`config.mk`:
```
export PLATFORM = ihp-sg13g2
export DESIGN_NAME = cic_rate_ctrl
export DESIGN_NICKNAME = d
export VERILOG_FILES = /design/src/rtl/cic_rate_ctrl.sv
export SDC_FILE = /design/constraint.sdc
export NUM_CORES = 1
export LEC_CHECK = 0
export BUFFER_PORTS_ARGS = -buffer_cell sg13g2_buf_1
export CAP_MARGIN = 25
export CORE_MARGIN = 20
export CORE_UTILIZATION = 45
export CTS_CLUSTER_SIZE = 5
export DETAILED_ROUTE_END_ITERATION = 7
export PLACE_DENSITY = 0.67
export SYNTH_ARGS = -nofsm -noshare
export SYNTH_HDL_FRONTEND = slang
export SYNTH_SLANG_ARGS = --single-unit
```
`constraint.sdc`:
```
create_clock -name clk -period 1 [get_ports clk]
set_input_delay 0.15 -clock clk [delete_from_list [all_inputs] [get_ports clk]]
set_output_delay 0.15 -clock clk [all_outputs]
set_load 0.02 [all_outputs]
```
`src/rtl/cic_rate_ctrl.sv`:
```
// Rate-change sequencer for the CIC + compensation FIR decimation chain: drain, flush, retune, settle.
// Optional DRAIN watchdog enabled by defining CIC_RATE_CTRL_TIMEOUT_EN.
module cic_rate_ctrl #(
  parameter int unsigned SEL_W         = 3,
  parameter int unsigned MAX_SEL       = 4,
  parameter int unsigned DEFAULT_SEL   = 0,
  parameter int unsigned DRAIN_OUTS    = 4,
  parameter int unsigned FLUSH_CYC     = 8,
  parameter int unsigned SETTLE_OUTS   = 16,
  parameter int unsigned DRAIN_TIMEOUT = 4096
) (
  input  logic             clk,
  input  logic             rst,
  input  logic             cfg_valid,
  input  logic [SEL_W-1:0] cfg_sel,
  output logic             cfg_ready,
  output logic             cfg_err,
  input  logic             fir_out_valid,
  output logic [SEL_W-1:0] decim_sel,
  output logic             chain_enable,
  output logic             chain_flush,
  output logic             in_gate,
  output logic             out_gate,
  output logic             busy,
  output logic             drain_timeout
);

  localparam int unsigned DRAIN_W  = $clog2(DRAIN_OUTS + 1);
  localparam int unsigned FLUSH_W  = $clog2(FLUSH_CYC + 1);
  localparam int unsigned SETTLE_W = $clog2(SETTLE_OUTS + 1);

  typedef enum logic [1:0] {
    ST_FLUSH  = 2'd0,
    ST_SETTLE = 2'd1,
    ST_RUN    = 2'd2,
    ST_DRAIN  = 2'd3
  } state_e;

  state_e              state_q, state_d;
  logic [SEL_W-1:0]    pending_q, pending_d;
  logic [SEL_W-1:0]    decim_sel_q, decim_sel_d;
  logic [DRAIN_W-1:0]  drain_cnt_q, drain_cnt_d;
  logic [FLUSH_W-1:0]  flush_cnt_q, flush_cnt_d;
  logic [SETTLE_W-1:0] settle_cnt_q, settle_cnt_d;
  logic                cfg_ready_q, cfg_ready_d;
  logic                cfg_err_q, cfg_err_d;
  logic                chain_enable_q, chain_enable_d;
  logic                chain_flush_q, chain_flush_d;
  logic                in_gate_q, in_gate_d;
  logic                out_gate_q, out_gate_d;
  logic                busy_q, busy_d;

`ifdef CIC_RATE_CTRL_TIMEOUT_EN
  localparam int unsigned TMO_W = $clog2(DRAIN_TIMEOUT + 1);
  logic [TMO_W-1:0] tmo_cnt_q, tmo_cnt_d;
  logic             drain_timeout_q, drain_timeout_d;
`endif

  // Next state; counters clear to zero whenever they are not advancing in their own state.
  always_comb begin
    state_d      = state_q;
    pending_d    = pending_q;
    decim_sel_d  = decim_sel_q;
    drain_cnt_d  = '0;
    flush_cnt_d  = '0;
    settle_cnt_d = '0;
    cfg_err_d    = 1'b0;
`ifdef CIC_RATE_CTRL_TIMEOUT_EN
    tmo_cnt_d       = '0;
    drain_timeout_d = drain_timeout_q;
`endif

    case (state_q)
      ST_RUN: begin
        if (cfg_valid && cfg_ready_q) begin
          if (cfg_sel > SEL_W'(MAX_SEL)) begin
            cfg_err_d = 1'b1;
          end else begin
`ifdef CIC_RATE_CTRL_TIMEOUT_EN
            drain_timeout_d = 1'b0;
`endif
            if (cfg_sel != decim_sel_q) begin
              pending_d = cfg_sel;
              state_d   = ST_DRAIN;
            end
          end
        end
      end
      ST_DRAIN: begin
        if (drain_cnt_q == DRAIN_W'(DRAIN_OUTS)) begin
          state_d = ST_FLUSH;
        end else begin
          drain_cnt_d = drain_cnt_q + DRAIN_W'(fir_out_valid);
`ifdef CIC_RATE_CTRL_TIMEOUT_EN
          if (tmo_cnt_q == TMO_W'(DRAIN_TIMEOUT - 1)) begin
            state_d         = ST_FLUSH;
            drain_timeout_d = 1'b1;
          end else begin
            tmo_cnt_d = tmo_cnt_q + TMO_W'(1);
          end
`endif
        end
      end
      ST_FLUSH: begin
        if (flush_cnt_q == FLUSH_W'(FLUSH_CYC - 1)) begin
          state_d = ST_SETTLE;
        end else begin
          flush_cnt_d = flush_cnt_q + FLUSH_W'(1);
        end
      end
      ST_SETTLE: begin
        settle_cnt_d = settle_cnt_q;
        if (fir_out_valid) begin
          if (settle_cnt_q == SETTLE_W'(SETTLE_OUTS - 1)) begin
            state_d      = ST_RUN;
            settle_cnt_d = '0;
          end else begin
            settle_cnt_d = settle_cnt_q + SETTLE_W'(1);
          end
        end
      end
      default: state_d = ST_FLUSH;
    endcase

    // The select code only moves on the edge that enters FLUSH.
    if (state_d == ST_FLUSH && state_q != ST_FLUSH) begin
      decim_sel_d = pending_q;
    end

    // Outputs are decoded from the next state so they register in step with it.
    cfg_ready_d    = (state_d == ST_RUN);
    chain_enable_d = (state_d != ST_FLUSH);
    chain_flush_d  = (state_d == ST_FLUSH);
    in_gate_d      = (state_d == ST_RUN) || (state_d == ST_SETTLE);
    out_gate_d     = (state_d == ST_RUN) || (state_d == ST_DRAIN);
    busy_d         = (state_d != ST_RUN);
  end

  always_ff @(posedge clk or posedge rst) begin
    if (rst) begin
      state_q        <= ST_FLUSH;
      pending_q      <= SEL_W'(DEFAULT_SEL);
      decim_sel_q    <= SEL_W'(DEFAULT_SEL);
      drain_cnt_q    <= '0;
      flush_cnt_q    <= '0;
      settle_cnt_q   <= '0;
      cfg_ready_q    <= 1'b0;
      cfg_err_q      <= 1'b0;
      chain_enable_q <= 1'b0;
      chain_flush_q  <= 1'b1;
      in_gate_q      <= 1'b0;
      out_gate_q     <= 1'b0;
      busy_q         <= 1'b1;
    end else begin
      state_q        <= state_d;
      pending_q      <= pending_d;
      decim_sel_q    <= decim_sel_d;
      drain_cnt_q    <= drain_cnt_d;
      flush_cnt_q    <= flush_cnt_d;
      settle_cnt_q   <= settle_cnt_d;
      cfg_ready_q    <= cfg_ready_d;
      cfg_err_q      <= cfg_err_d;
      chain_enable_q <= chain_enable_d;
      chain_flush_q  <= chain_flush_d;
      in_gate_q      <= in_gate_d;
      out_gate_q     <= out_gate_d;
      busy_q         <= busy_d;
    end
  end

`ifdef CIC_RATE_CTRL_TIMEOUT_EN
  always_ff @(posedge clk or posedge rst) begin
    if (rst) begin
      tmo_cnt_q       <= '0;
      drain_timeout_q <= 1'b0;
    end else begin
      tmo_cnt_q       <= tmo_cnt_d;
      drain_timeout_q <= drain_timeout_d;
    end
  end

  assign drain_timeout = drain_timeout_q;
`else
  assign drain_timeout = 1'b0;
`endif

  assign cfg_ready    = cfg_ready_q;
  assign cfg_err      = cfg_err_q;
  assign decim_sel    = decim_sel_q;
  assign chain_enable = chain_enable_q;
  assign chain_flush  = chain_flush_q;
  assign in_gate      = in_gate_q;
  assign out_gate     = out_gate_q;
  assign busy         = busy_q;

endmodule
```
==> qor.csv, run 1 <==
stage;metric;value;unit
clock_tree;TritonCTS Buffers;5;
synthesis;synthesized net count;128;
pwr;VDD IR max;0.00703;V
global_routing;gr usage total;4.13;%
die;die height;110;µm
detailed_routing;vias per inst;5.83;
sta;max-slew violations;0;
synthesis;Most used DFF post-synth;dfrbpq_1;
synthesis;dominant cell type by area after synthesis;dfrbpq_1;
sta;final worst setup slack;0.0763;ns
detailed_routing;Post-DRT Antenna Nets;0;
detailed_routing;WL/cell;20.9;µm
min_path;WHS Path Cells;3;
critical_path;FF-to-FF setup slack;0.08;ns
synthesis;post-synthesis sequential area ratio;58.3;%
die;Die Area;12000;µm²
synthesis;syn_area_per_cell;18.1;µm²
pwr;Static Leak;0.129;µW
min_path;Hold Path End;cfg_err;
die;# rows;17;
global_routing;initial antenna violation count;0;
finish;Layout Area Growth over Synthesis;14.1;%
clock_tree;CTS H-tree depth;2;
critical_path;Critical Path Start Type;flop;
die;die width;110;µm
global_routing;vias in the first global route;968;
placed_design;gpl congestion;0.476;
synthesis;cells after synthesis;121;
critical_path;reg2reg start;out_gate;
clock_tree;latest clock arrival within the worst-skew pair;0.20;ns
global_routing;first-pass GRT wire length;5520;µm
die;Starting Density;49.2;%
critical_path;CP Cell Sequence;nor2b_1 > nand3_1 > buf_1 > o21ai_1 > a221oi_1;
sta;max-fanout violation count;0;
critical_path;Register-to-Register Path Depth;5;
sta;minimum clock period;0.924;ns
sta;actual slew at the worst max-slew pin;0.221;ns
detailed_routing;DR pass1 iterations;4;
critical_path;delay-heaviest family, CP;simple AND/OR/NAND/NOR gates;
detailed_routing;routed wire length;3370;µm
placed_design;Final HPWL DP;2710;µm
sta;worst hold slack;0.132;ns
synthesis;YS warnings;1;
detailed_routing;Initial DRC Count;27;
die;Core Footprint;4440;µm²
critical_path;CP max FO;4;
sta;final hold vios;0;
synthesis;mapped cell area;2190;µm²
critical_path;Crit path required time;1.08;ns
sta;relative slew slack;91.2;%
global_routing;total gr overflow;0;
clock_tree;clk sinks;26;
finish;fraction of layout cells with a size suffix above 1;6.83;%
detailed_routing;drc violations;0;
die;IO Count;18;
critical_path;CP arrival;1.01;ns
sta;Setup Viol. Count Final;0;
critical_path;CP max-delay cell;dfrbpq_1;
synthesis;Synth cell types;26;
critical_path;RR Endpoint;pending_q[0];
detailed_routing;via count;939;
finish;nets;168;
placed_design;dpl ws;0.00270;ns
clock_tree;hold buffers post-CTS;0;
clock_tree;clock buffer depth;2;
die;n_taps;0;
placed_design;# port buffers;16;
min_path;critical hold path startpoint;cfg_valid;
clock_tree;CTS root buffer;buf_2;
sta;Tcrit/Tclk final;92.4;%
run_status;status;finished, final reports clean;
sta;Final TNS setup;0;ns
critical_path;kind of critical path;reg -> reg;
clock_tree;Worst-path clk slew;0.08;ns
pwr;PwrDens;1030;nW/µm²
sta;skew final;0.0112;ns
clock_tree;CTS tree;built;
critical_path;crit path capture type;flop;
synthesis;post-synth top area share;58.3;%
synthesis;synthesized flop and latch total;26;
min_path;Hold Crit Class;in -> reg;
flow_run;max_cap viols;0;
critical_path;CP max stage delay;0.23;ns
finish;number of diodes;0;
sta;RSZ-0062 raised after global routing;false;
critical_path;critical path buffer and inverter count;1;
synthesis;synth top area cells;dfrbpq_1, nor2_1, xnor2_1;
global_routing;largest net degree at the start of global routing;9;
sta;Max Freq;1.08;GHz
final cells by class:
| class | count | area [µm²] |
|---|---|---|
| Sequential cell | 26 | 1270 |
| Tie cell | 1 | 7.26 |
| Clock buffer | 5 | 45.4 |
| Fill cell | 254 | 1950 |
| Multi-Input combinational cell | 83 | 851 |
| Clock inverter | 2 | 10.9 |
| Inverter | 10 | 54.4 |
| Timing Repair Buffer | 34 | 252 |
repair_timing:
item | in CTS | in global routing
gates resized for setup | 0 | 1
setup buffers | 0 | 2
endpoints found under the setup margin | 0 | 5
synth_stat cells (4+ instances only):
library cell  instances
nor2_1               12
o21ai_1               4
xnor2_1               6
nand2b_1              5
xor2_1                4
nor3_1                5
nand3_1               6
nand4_1               4
and2_1                4
a21oi_1               5
inv_1                10
nand2_1               9
nand3b_1              5
dfrbpq_1             26
metrics by stage:
step                power, µW  cell area [µm²]  std cells  util (%)
floorplan                2120             2190        121         -
global placement         2280             2410        152      54.4
detailed placement       2290             2410        152      54.4
CTS                      2590             2470        159      55.6
global route             2690             2490        161      56.2
finish                   2560             2490        161      56.2
cell families after synthesis:
| kind of cell | Yosys count | share of synthesized area [%] |
|---|---|---|
| AO/OA/AOI/OAI | 13 | 6.14 |
| XOR/XNOR | 10 | 6.64 |
| other | 1 | 0.332 |
| flip-flops | 26 | 58.3 |
| AND/OR/NAND/NOR | 58 | 24.1 |
| multiplexers | 2 | 1.66 |
| buffers and inverters | 11 | 2.82 |
how the worst max path moves through the flow:
stage	start	end	slack, ns	depth (start not counted)
finish	out_gate	pending_q[0]	0.08	5
global route	settle_cnt_q[1]	cfg_ready	0.01	4
CTS	out_gate	state_q[0]	0.04	4
detailed placement	cfg_sel[2]	state_q[0]	0.003	5
global placement	cfg_sel[2]	state_q[0]	0.04	5
floorplan	out_gate	state_q[0]	0.05	4
sequential cells by signal, indices dropped and copies added (netlist names), 3 cells and up:
name	count
decim_sel	3
drain_cnt_q	3
flush_cnt_q	4
pending_q	3
settle_cnt_q	5
routing by layer:
layer / share of wire (%) / global-route usage [%] / routed length, µm
Metal5: 0 / 0 / 0
Metal4: 0.56 / 0 / 19
Metal3: 47 / 7.15 / 1600
Metal2: 52 / 9.68 / 1750
worst min-delay path, delay by kind of cell:
kind | cells | cell delay (ns)
buffers and inverters | 1 | 0.06
AND/OR/NAND/NOR | 2 | 0.09
report_power, final:
part           internal, µW  switching, µW
Clock                   106            198
Sequential             1690           89.4
Combinational           212            269
Total                  2010            556
cells in the final DEF (no fill, tap or decap), types with 5 or more instances in the layout:
master | Yosys | final
buf_1 | 1 | 31
dfrbpq_1 | 26 | 26
nor2_1 | 12 | 12
inv_1 | 10 | 12
nand2_1 | 9 | 9
buf_2 | 0 | 8
xnor2_1 | 6 | 6
nand3_1 | 6 | 6
nand2b_1 | 5 | 5
nand3b_1 | 5 | 5
a21oi_1 | 5 | 5
Note: power is estimated with default switching activity, not from simulation.
==> run 2, diff against run 1 <==
Settings changed: ABC_AREA set to 1, RECOVER_POWER set to 100, TNS_END_PERCENT set to 10.
==> run 2 against run 1 <==
Fmax fell by 4.5%; wire length fell by 0.42%; utilization fell by 0.098 points; total power rose by 5.6%; global-route usage rose by 0.059 points; die area fell by 3.0%; count of clock-buffer cells in the layout did not move; critical endpoint is now decim_sel[1].
==> qor.csv, run 2 <==
stage;metric;value;unit;change
run_status;status;finished, final reports clean;;
pwr;PwrDens;1110;nW/µm²;+8.0%
clock_tree;Worst-path clk slew;0.08;ns;about the same
sta;minimum clock period;0.967;ns;+0.0438 ns
critical_path;Critical Path Start Type;flop;;
critical_path;crit path capture type;flop;;
clock_tree;TritonCTS Buffers;5;;unchanged
synthesis;syn_area_per_cell;17.2;µm²;-4.7%
critical_path;most used cell, CP;nand2_1;;
sta;skew final;0.00614;ns;-0.00510 ns
synthesis;YS warnings;1;;unchanged
sta;max-slew violations;0;;unchanged
die;die height;108;µm;-1.5%
detailed_routing;WL/cell;20.4;µm;-2.2%
sta;final worst setup slack;0.0325;ns;-0.0438 ns
finish;post-layout util;56.1;%;-0.098 points
synthesis;post-synth top area share;61.1;%;+2.9 points
clock_tree;CTS root buffer;buf_2;;
sta;actual slew at the worst max-slew pin;0.237;ns;+0.0156 ns
synthesis;Most used DFF post-synth;dfrbpq_1;;
finish;commonest non-fill, non-tap cell in the layout;buf_1;;
detailed_routing;drc violations;0;;unchanged
placed_design;# port buffers;16;;unchanged
flow_run;max_cap viols;0;;unchanged
clock_tree;latest clock arrival within the worst-skew pair;0.22;ns;+0.02 ns
die;IO Count;18;;unchanged
clock_tree;clock buffer depth;2;;unchanged
synthesis;dominant cell type by area after synthesis;dfrbpq_1;;
global_routing;first-pass GRT wire length;5350;µm;-3.1%
die;die width;108;µm;-1.5%
synthesis;Synth cell types;21;;-19%
clock_tree;clk sinks;26;;unchanged
die;Die Area;11700;µm²;-3.0%
finish;number of diodes;0;;unchanged
synthesis;synth top area cells;dfrbpq_1, nor2_1, inv_1;;
placed_design;Final HPWL DP;2540;µm;-6.6%
sta;final hold vios;0;;unchanged
global_routing;total gr overflow;0;;unchanged
detailed_routing;routed wire length;3350;µm;-0.42%
detailed_routing;via count;883;;-6.0%
detailed_routing;vias per inst;5.38;;-7.7%
global_routing;initial antenna violation count;0;;unchanged
sta;RSZ-0062 raised after global routing;true;;
synthesis;cells after synthesis;121;;unchanged
placed_design;gpl congestion;0.501;;+5.2%
global_routing;gr usage total;4.19;%;+0.059 points
synthesis;Post-synth top cells;dfrbpq_1, inv_1, nor2_1, nand2_1, nor3_1;;
detailed_routing;Post-DRT Antenna Nets;0;;unchanged
sta;max-fanout violation count;0;;unchanged
pwr;Static Leak;0.127;µW;-2.2%
sta;relative slew slack;90.6;%;-0.62 points
finish;commonest non-fill, non-tap cells in the layout;buf_1, inv_1, dfrbpq_1;;
die;n_taps;0;;unchanged
detailed_routing;DR pass1 iterations;4;;unchanged
finish;fraction of layout cells with a size suffix above 1;17.7;%;+11 points
sta;Tcrit/Tclk final;96.7;%;+4.4 points
finish;nets;171;;+1.8%
sta;Setup Viol. Count Final;0;;unchanged
critical_path;CP max-delay cell;dfrbpq_2;;
finish;Largest Register;settle_cnt_q;;
critical_path;CP max FO;6;;+2
critical_path;kind of critical path;reg -> reg;;
die;# rows;17;;unchanged
synthesis;synthesized flop and latch total;26;;unchanged
critical_path;Crit path required time;1.11;ns;+0.03 ns
clock_tree;CTS H-tree depth;2;;unchanged
synthesis;post-synthesis sequential area ratio;61.1;%;+2.9 points
die;Core Footprint;4350;µm²;-2.1%
sta;worst hold slack;0.145;ns;+0.0127 ns
pwr;total power;2710;µW;+5.6%
pwr;VDD IR max;0.00545;V;-23%
finish;Layout Area Growth over Synthesis;17.1;%;
placed_design;dpl ws;-0.0111;ns;-0.0138 ns
synthesis;most instantiated library cell after synthesis;dfrbpq_1;;
critical_path;CP max stage delay;0.21;ns;-0.02 ns
global_routing;largest net degree at the start of global routing;9;;unchanged
global_routing;vias in the first global route;915;;-5.5%
finish;Largest register FFs;5;;unchanged
detailed_routing;Initial DRC Count;36;;+33%
finish;post-route cell area;2440;µm²;-2.3%
die;Starting Density;47.9;%;-1.3 points
placed_design;Placed Area;2300;µm²;-4.9%
clock_tree;CTS tree;built;;
critical_path;delay-heaviest family, CP;simple AND/OR/NAND/NOR gates;;
synthesis;synthesized net count;128;;unchanged
finish;biggest regs;settle_cnt_q x5, flush_cnt_q x4;;
critical_path;CP arrival;1.07;ns;+0.06 ns
sta;Max Freq;1.03;GHz;-4.5%
critical_path;critical path buffer and inverter count;1;;unchanged
min_path;Hold Crit Class;in -> reg;;
critical_path;CP Cell Sequence;buf_8 > nand2_2 > nand2b_2 > nand2b_1 > nor2_2 > nand3_1 > nand2_1 > nand2_1;;
finish;number of fillers in the final layout;255;;+0.39%
synthesis;mapped cell area;2080;µm²;-4.7%
==> run 2: cell count changes in the layout (fill, tap and decap cells not counted), sizes merged, moves of 3 or more <==
cell	change
a21oi	-3
and2	-4
buf	+3
inv	+8
nand2	+10
nand2b	-3
nand3	-4
nand3b	-4
nor2	+11
nor2b	+4
nor3	+3
xnor2	-3
xor2	-4
==> run 2: cell families after synthesis <==
logic type / share of synthesized area, %
simple gates: 27.9
other cells: 0.348
buf+inv: 5.05
flops: 61.1
xor+xnor: 2.09
mux: 1.74
compound gates: 1.74
==> run 2: path summary, 6_finish.rpt <==
check,cells after the start,end,slack [ns],start
max,8,decim_sel[1],0.03,out_gate
min,3,pending_q[2],0.15,cfg_sel[2]
max reg2reg,8,decim_sel[1],0.03,out_gate
min reg2reg,1,flush_cnt_q[0],0.28,flush_cnt_q[0]
max in group asynchronous,3,drain_cnt_q[2],0.43,rst
min in group asynchronous,2,decim_sel[0],0.27,rst
==> run 2: final cells by class <==
type	instances	area, µm²	area share, %
Tie cell	1	7.26	0.298
Multi-Input combinational cell	75	704	28.9
Inverter	18	98.0	4.02
Clock inverter	2	10.9	0.446
Sequential cell	26	1280	52.7
Timing Repair Buffer	37	288	11.8
Clock buffer	5	45.4	1.86
==> run 2: routing by layer <==
| layer | track usage [%] | part of all wire (%) | routed length (µm) | vias up |
|---|---|---|---|---|
| Metal4 | 0 | 0.81 | 27 | 0 |
| Metal5 | 0 | 0 | 0 | - |
| Metal2 | 11.1 | 56 | 1890 | 400 |
| Metal3 | 6.27 | 43 | 1440 | 6 |
| Metal1 | - | - | - | 477 |
==> run 2: metrics by stage <==
stage          setup TNS, ns  std cells
2_1_floorplan              0        121
3_3_place_gp               0        150
3_5_place_dp         -0.0111        150
4_1_cts                    0        157
5_1_grt               -0.167        164
6_report                   0        164
==> run 2: power by group <==
part | internal, µW | switching (µW)
registers | 1690 | 68.8
logic | 238 | 375
clock network | 107 | 221
total | 2040 | 665
==> run 2: worst register-to-register path: stages (launching register included) <==
cell	delay, ns
dfrbpq_2	0.21
buf_8	0.08
nand2_2	0.04
nand2b_2	0.09
nand2b_1	0.07
nor2_2	0.12
nand3_1	0.16
nand2_1	0.06
nand2_1	0.04
==> run 2: timing repair <==
| action | 4_1_cts | 5_1_grt |
|---|---|---|
| cloned | 0 | 0 |
| setup buffers | 0 | 7 |
| endpoints found under the setup margin | 2 | 9 |
| hold buffers | 0 | 0 |
| pin swaps | 1 | 5 |
| gates resized for setup | 1 | 10 |
==> run 3, diff against run 2 <==
Settings changed: ABC_AREA 1 to not set.
==> run 3 against run 2 <==
Sequential power is essentially flat; critical path depth shrank 3; count of clock-buffer cells in the layout is the same.
==> qor.csv, run 3 (synthesis gave the netlist of run 1 again) <==
stage;metric;value;unit;change
finish;fraction of layout cells with a size suffix above 1;4.97;%;-13 points
finish;Largest Register;settle_cnt_q;;
clock_tree;latest clock arrival within the worst-skew pair;0.20;ns;-0.02 ns
placed_design;# port buffers;16;;unchanged
detailed_routing;vias per inst;5.83;;+8.3%
die;n_taps;0;;unchanged
placed_design;gpl congestion;0.476;;-4.9%
clock_tree;CTS H-tree depth;2;;unchanged
critical_path;CP Cell Sequence;nor2b_1 > nand3_1 > buf_1 > o21ai_1 > a221oi_1;;
pwr;sequential power share;69.4;%;+4.2 points
detailed_routing;Initial DRC Count;28;;-22%
pwr;combinational share of power;18.7;%;-4.0 points
critical_path;delay-heaviest family, CP;simple AND/OR/NAND/NOR gates;;
global_routing;total gr overflow;0;;unchanged
die;Core Footprint;4440;µm²;+2.1%
sta;minimum clock period;0.925;ns;-0.0423 ns
pwr;Int Pwr;2000;µW;-1.7%
placed_design;Final HPWL DP;2710;µm;+7.0%
sta;RSZ-0062 raised after global routing;false;;
pwr;Sw Pwr;557;µW;-16%
sta;actual slew at the worst max-slew pin;0.220;ns;-0.0170 ns
sta;Setup Viol. Count Final;0;;unchanged
critical_path;CP max stage delay;0.23;ns;+0.02 ns
critical_path;RR Endpoint;pending_q[0];;
global_routing;gr usage total;4.13;%;-0.059 points
pwr;Sw Ratio;21.7;%;-2.9 points
detailed_routing;WL/cell;20.9;µm;+2.3%
detailed_routing;routed wire length;3370;µm;+0.42%
pwr;Clock Power Share;11.9;%;-0.2 points
critical_path;crit path capture type;flop;;
clock_tree;TritonCTS Buffers;5;;unchanged
critical_path;CP max FO;4;;-2
sta;max-fanout violation count;0;;unchanged
critical_path;Crit path required time;1.08;ns;-0.03 ns
min_path;Hold Crit Class;in -> reg;;
finish;commonest non-fill, non-tap cells in the layout;buf_1, dfrbpq_1, nor2_1, inv_1, nand2_1;;
clock_tree;clock buffer depth;2;;unchanged
min_path;critical hold path startpoint;cfg_valid;;
finish;Largest register FFs;5;;unchanged
critical_path;CP max-delay cell;dfrbpq_1;;
die;Die Area;12000;µm²;+3.1%
clock_tree;CTS root buffer;buf_2;;
sta;skew final;0.0120;ns;+0.00589 ns
sta;Tcrit/Tclk final;92.5;%;-4.2 points
critical_path;kind of critical path;reg -> reg;;
clock_tree;CTS tree;built;;
critical_path;reg2reg start;out_gate;;
flow_run;max_cap viols;0;;unchanged
min_path;Hold Path End;cfg_err;;
sta;Max Freq;1.08;GHz;+4.6%
detailed_routing;DR pass1 iterations;4;;unchanged
clock_tree;clk sinks;26;;unchanged
pwr;VDD IR max;0.00703;V;+29%
global_routing;largest net degree at the start of global routing;9;;unchanged
sta;relative slew slack;91.2;%;+0.68 points
finish;Layout Area Growth over Synthesis;13.9;%;
finish;biggest regs;settle_cnt_q x5, flush_cnt_q x4;;
global_routing;initial antenna violation count;0;;unchanged
die;die height;110;µm;+1.5%
min_path;WHS Path Cells;3;;unchanged
pwr;PwrDens;1030;nW/µm²;-7.3%
finish;post-layout util;56.0;%;about the same
die;die width;110;µm;+1.5%
critical_path;FF-to-FF setup slack;0.07;ns;+0.04 ns
detailed_routing;Post-DRT Antenna Nets;0;;unchanged
sta;final hold vios;0;;unchanged
die;Starting Density;49.2;%;+1.3 points
finish;number of diodes;0;;unchanged
detailed_routing;via count;939;;+6.3%
pwr;total power;2560;µW;-5.3%
global_routing;first-pass GRT wire length;5520;µm;+3.2%
detailed_routing;drc violations;0;;unchanged
run_status;status;finished, final reports clean;;
critical_path;Register-to-Register Path Depth;5;;-3
sta;max-slew violations;0;;unchanged
critical_path;Critical Path Start Type;flop;;
die;IO Count;18;;unchanged
critical_path;CP arrival;1.01;ns;-0.06 ns
finish;nets;168;;-1.8%
finish;commonest non-fill, non-tap cell in the layout;buf_1;;
clock_tree;Worst-path clk slew;0.08;ns;about the same
clock_tree;hold buffers post-CTS;0;;unchanged
critical_path;critical path buffer and inverter count;1;;unchanged
die;# rows;17;;unchanged
global_routing;vias in the first global route;968;;+5.8%
pwr;Static Leak;0.129;µW;+2.1%
sta;Final TNS setup;0;ns;unchanged
## run 3: cell types whose count changed in the layout (fill, tap and decap cells not counted), moves of 5 or more
| cell | previous run | this run |
|---|---|---|
| inv_1 | 20 | 12 |
| nand2_2 | 7 | 0 |
| dfrbpq_1 | 20 | 26 |
| dfrbpq_2 | 6 | 0 |
| nor2_2 | 6 | 0 |
| nor2_1 | 17 | 12 |
| nor3_1 | 9 | 4 |
## run 3: final cells by class
type	instances	area (µm²)
fillers	257	1950
flip-flops and latches	26	1270
multi-input cells	83	849
repair buffers	34	249
inverters	10	54.4
clock buffers	5	45.4
clock inverters	2	10.9
tie cells	1	7.26
## run 3: what timing repair did
action                     in CTS  in global routing
setup endpoints to repair       0                  5
setup buffers                   0                  2
resized for setup               0                  1
## run 3: worst max-delay path by stage
stage,depth (start not counted),startpoint,slack (ns),to
after floorplan,4,out_gate,0.05,state_q[0]
after detailed placement,5,cfg_sel[2],0.003,state_q[0]
after global routing,4,settle_cnt_q[1],0.01,cfg_ready
after global placement,5,cfg_sel[2],0.04,state_q[0]
after CTS,4,out_gate,0.04,state_q[0]
final,5,out_gate,0.07,pending_q[0]
## run 3: layer usage
layer / wire (µm) / track usage [%] / part of all wire, %
Metal2: 1750 / 9.68 / 52
Metal3: 1600 / 7.15 / 47
Metal4: 17 / 0 / 0.51
Metal5: 0 / 0 / 0
## run 3: power groups by stage
stage                     Combinational, µW  Clock (µW)  Sequential, µW
after floorplan                         278           0            1840
after global placement                  479           0            1800
after detailed placement                489           0            1810
after CTS                               492         319            1770
after global routing                    534         362            1790
final                                   479         306            1780
## run 3: worst reg2reg max path, stage by stage, from the launching register on
cell,delay [ns]
dfrbpq_1,0.23
nor2b_1,0.14
nand3_1,0.13
buf_1,0.11
o21ai_1,0.11
a221oi_1,0.09
## run 3: metrics by stage
step / setup slack, ns / std cells / hold WS [ns] / instance area, µm²
finish: 0.0749 / 161 / 0.132 / 2490
global route: 0.0106 / 161 / 0.119 / 2490
CTS: 0.0397 / 159 / 0.125 / 2470
detailed placement: 0.00270 / 152 / 0.274 / 2410
global placement: 0.0430 / 152 / 0.265 / 2410
floorplan: 0.0466 / 121 / 0.240 / 2190
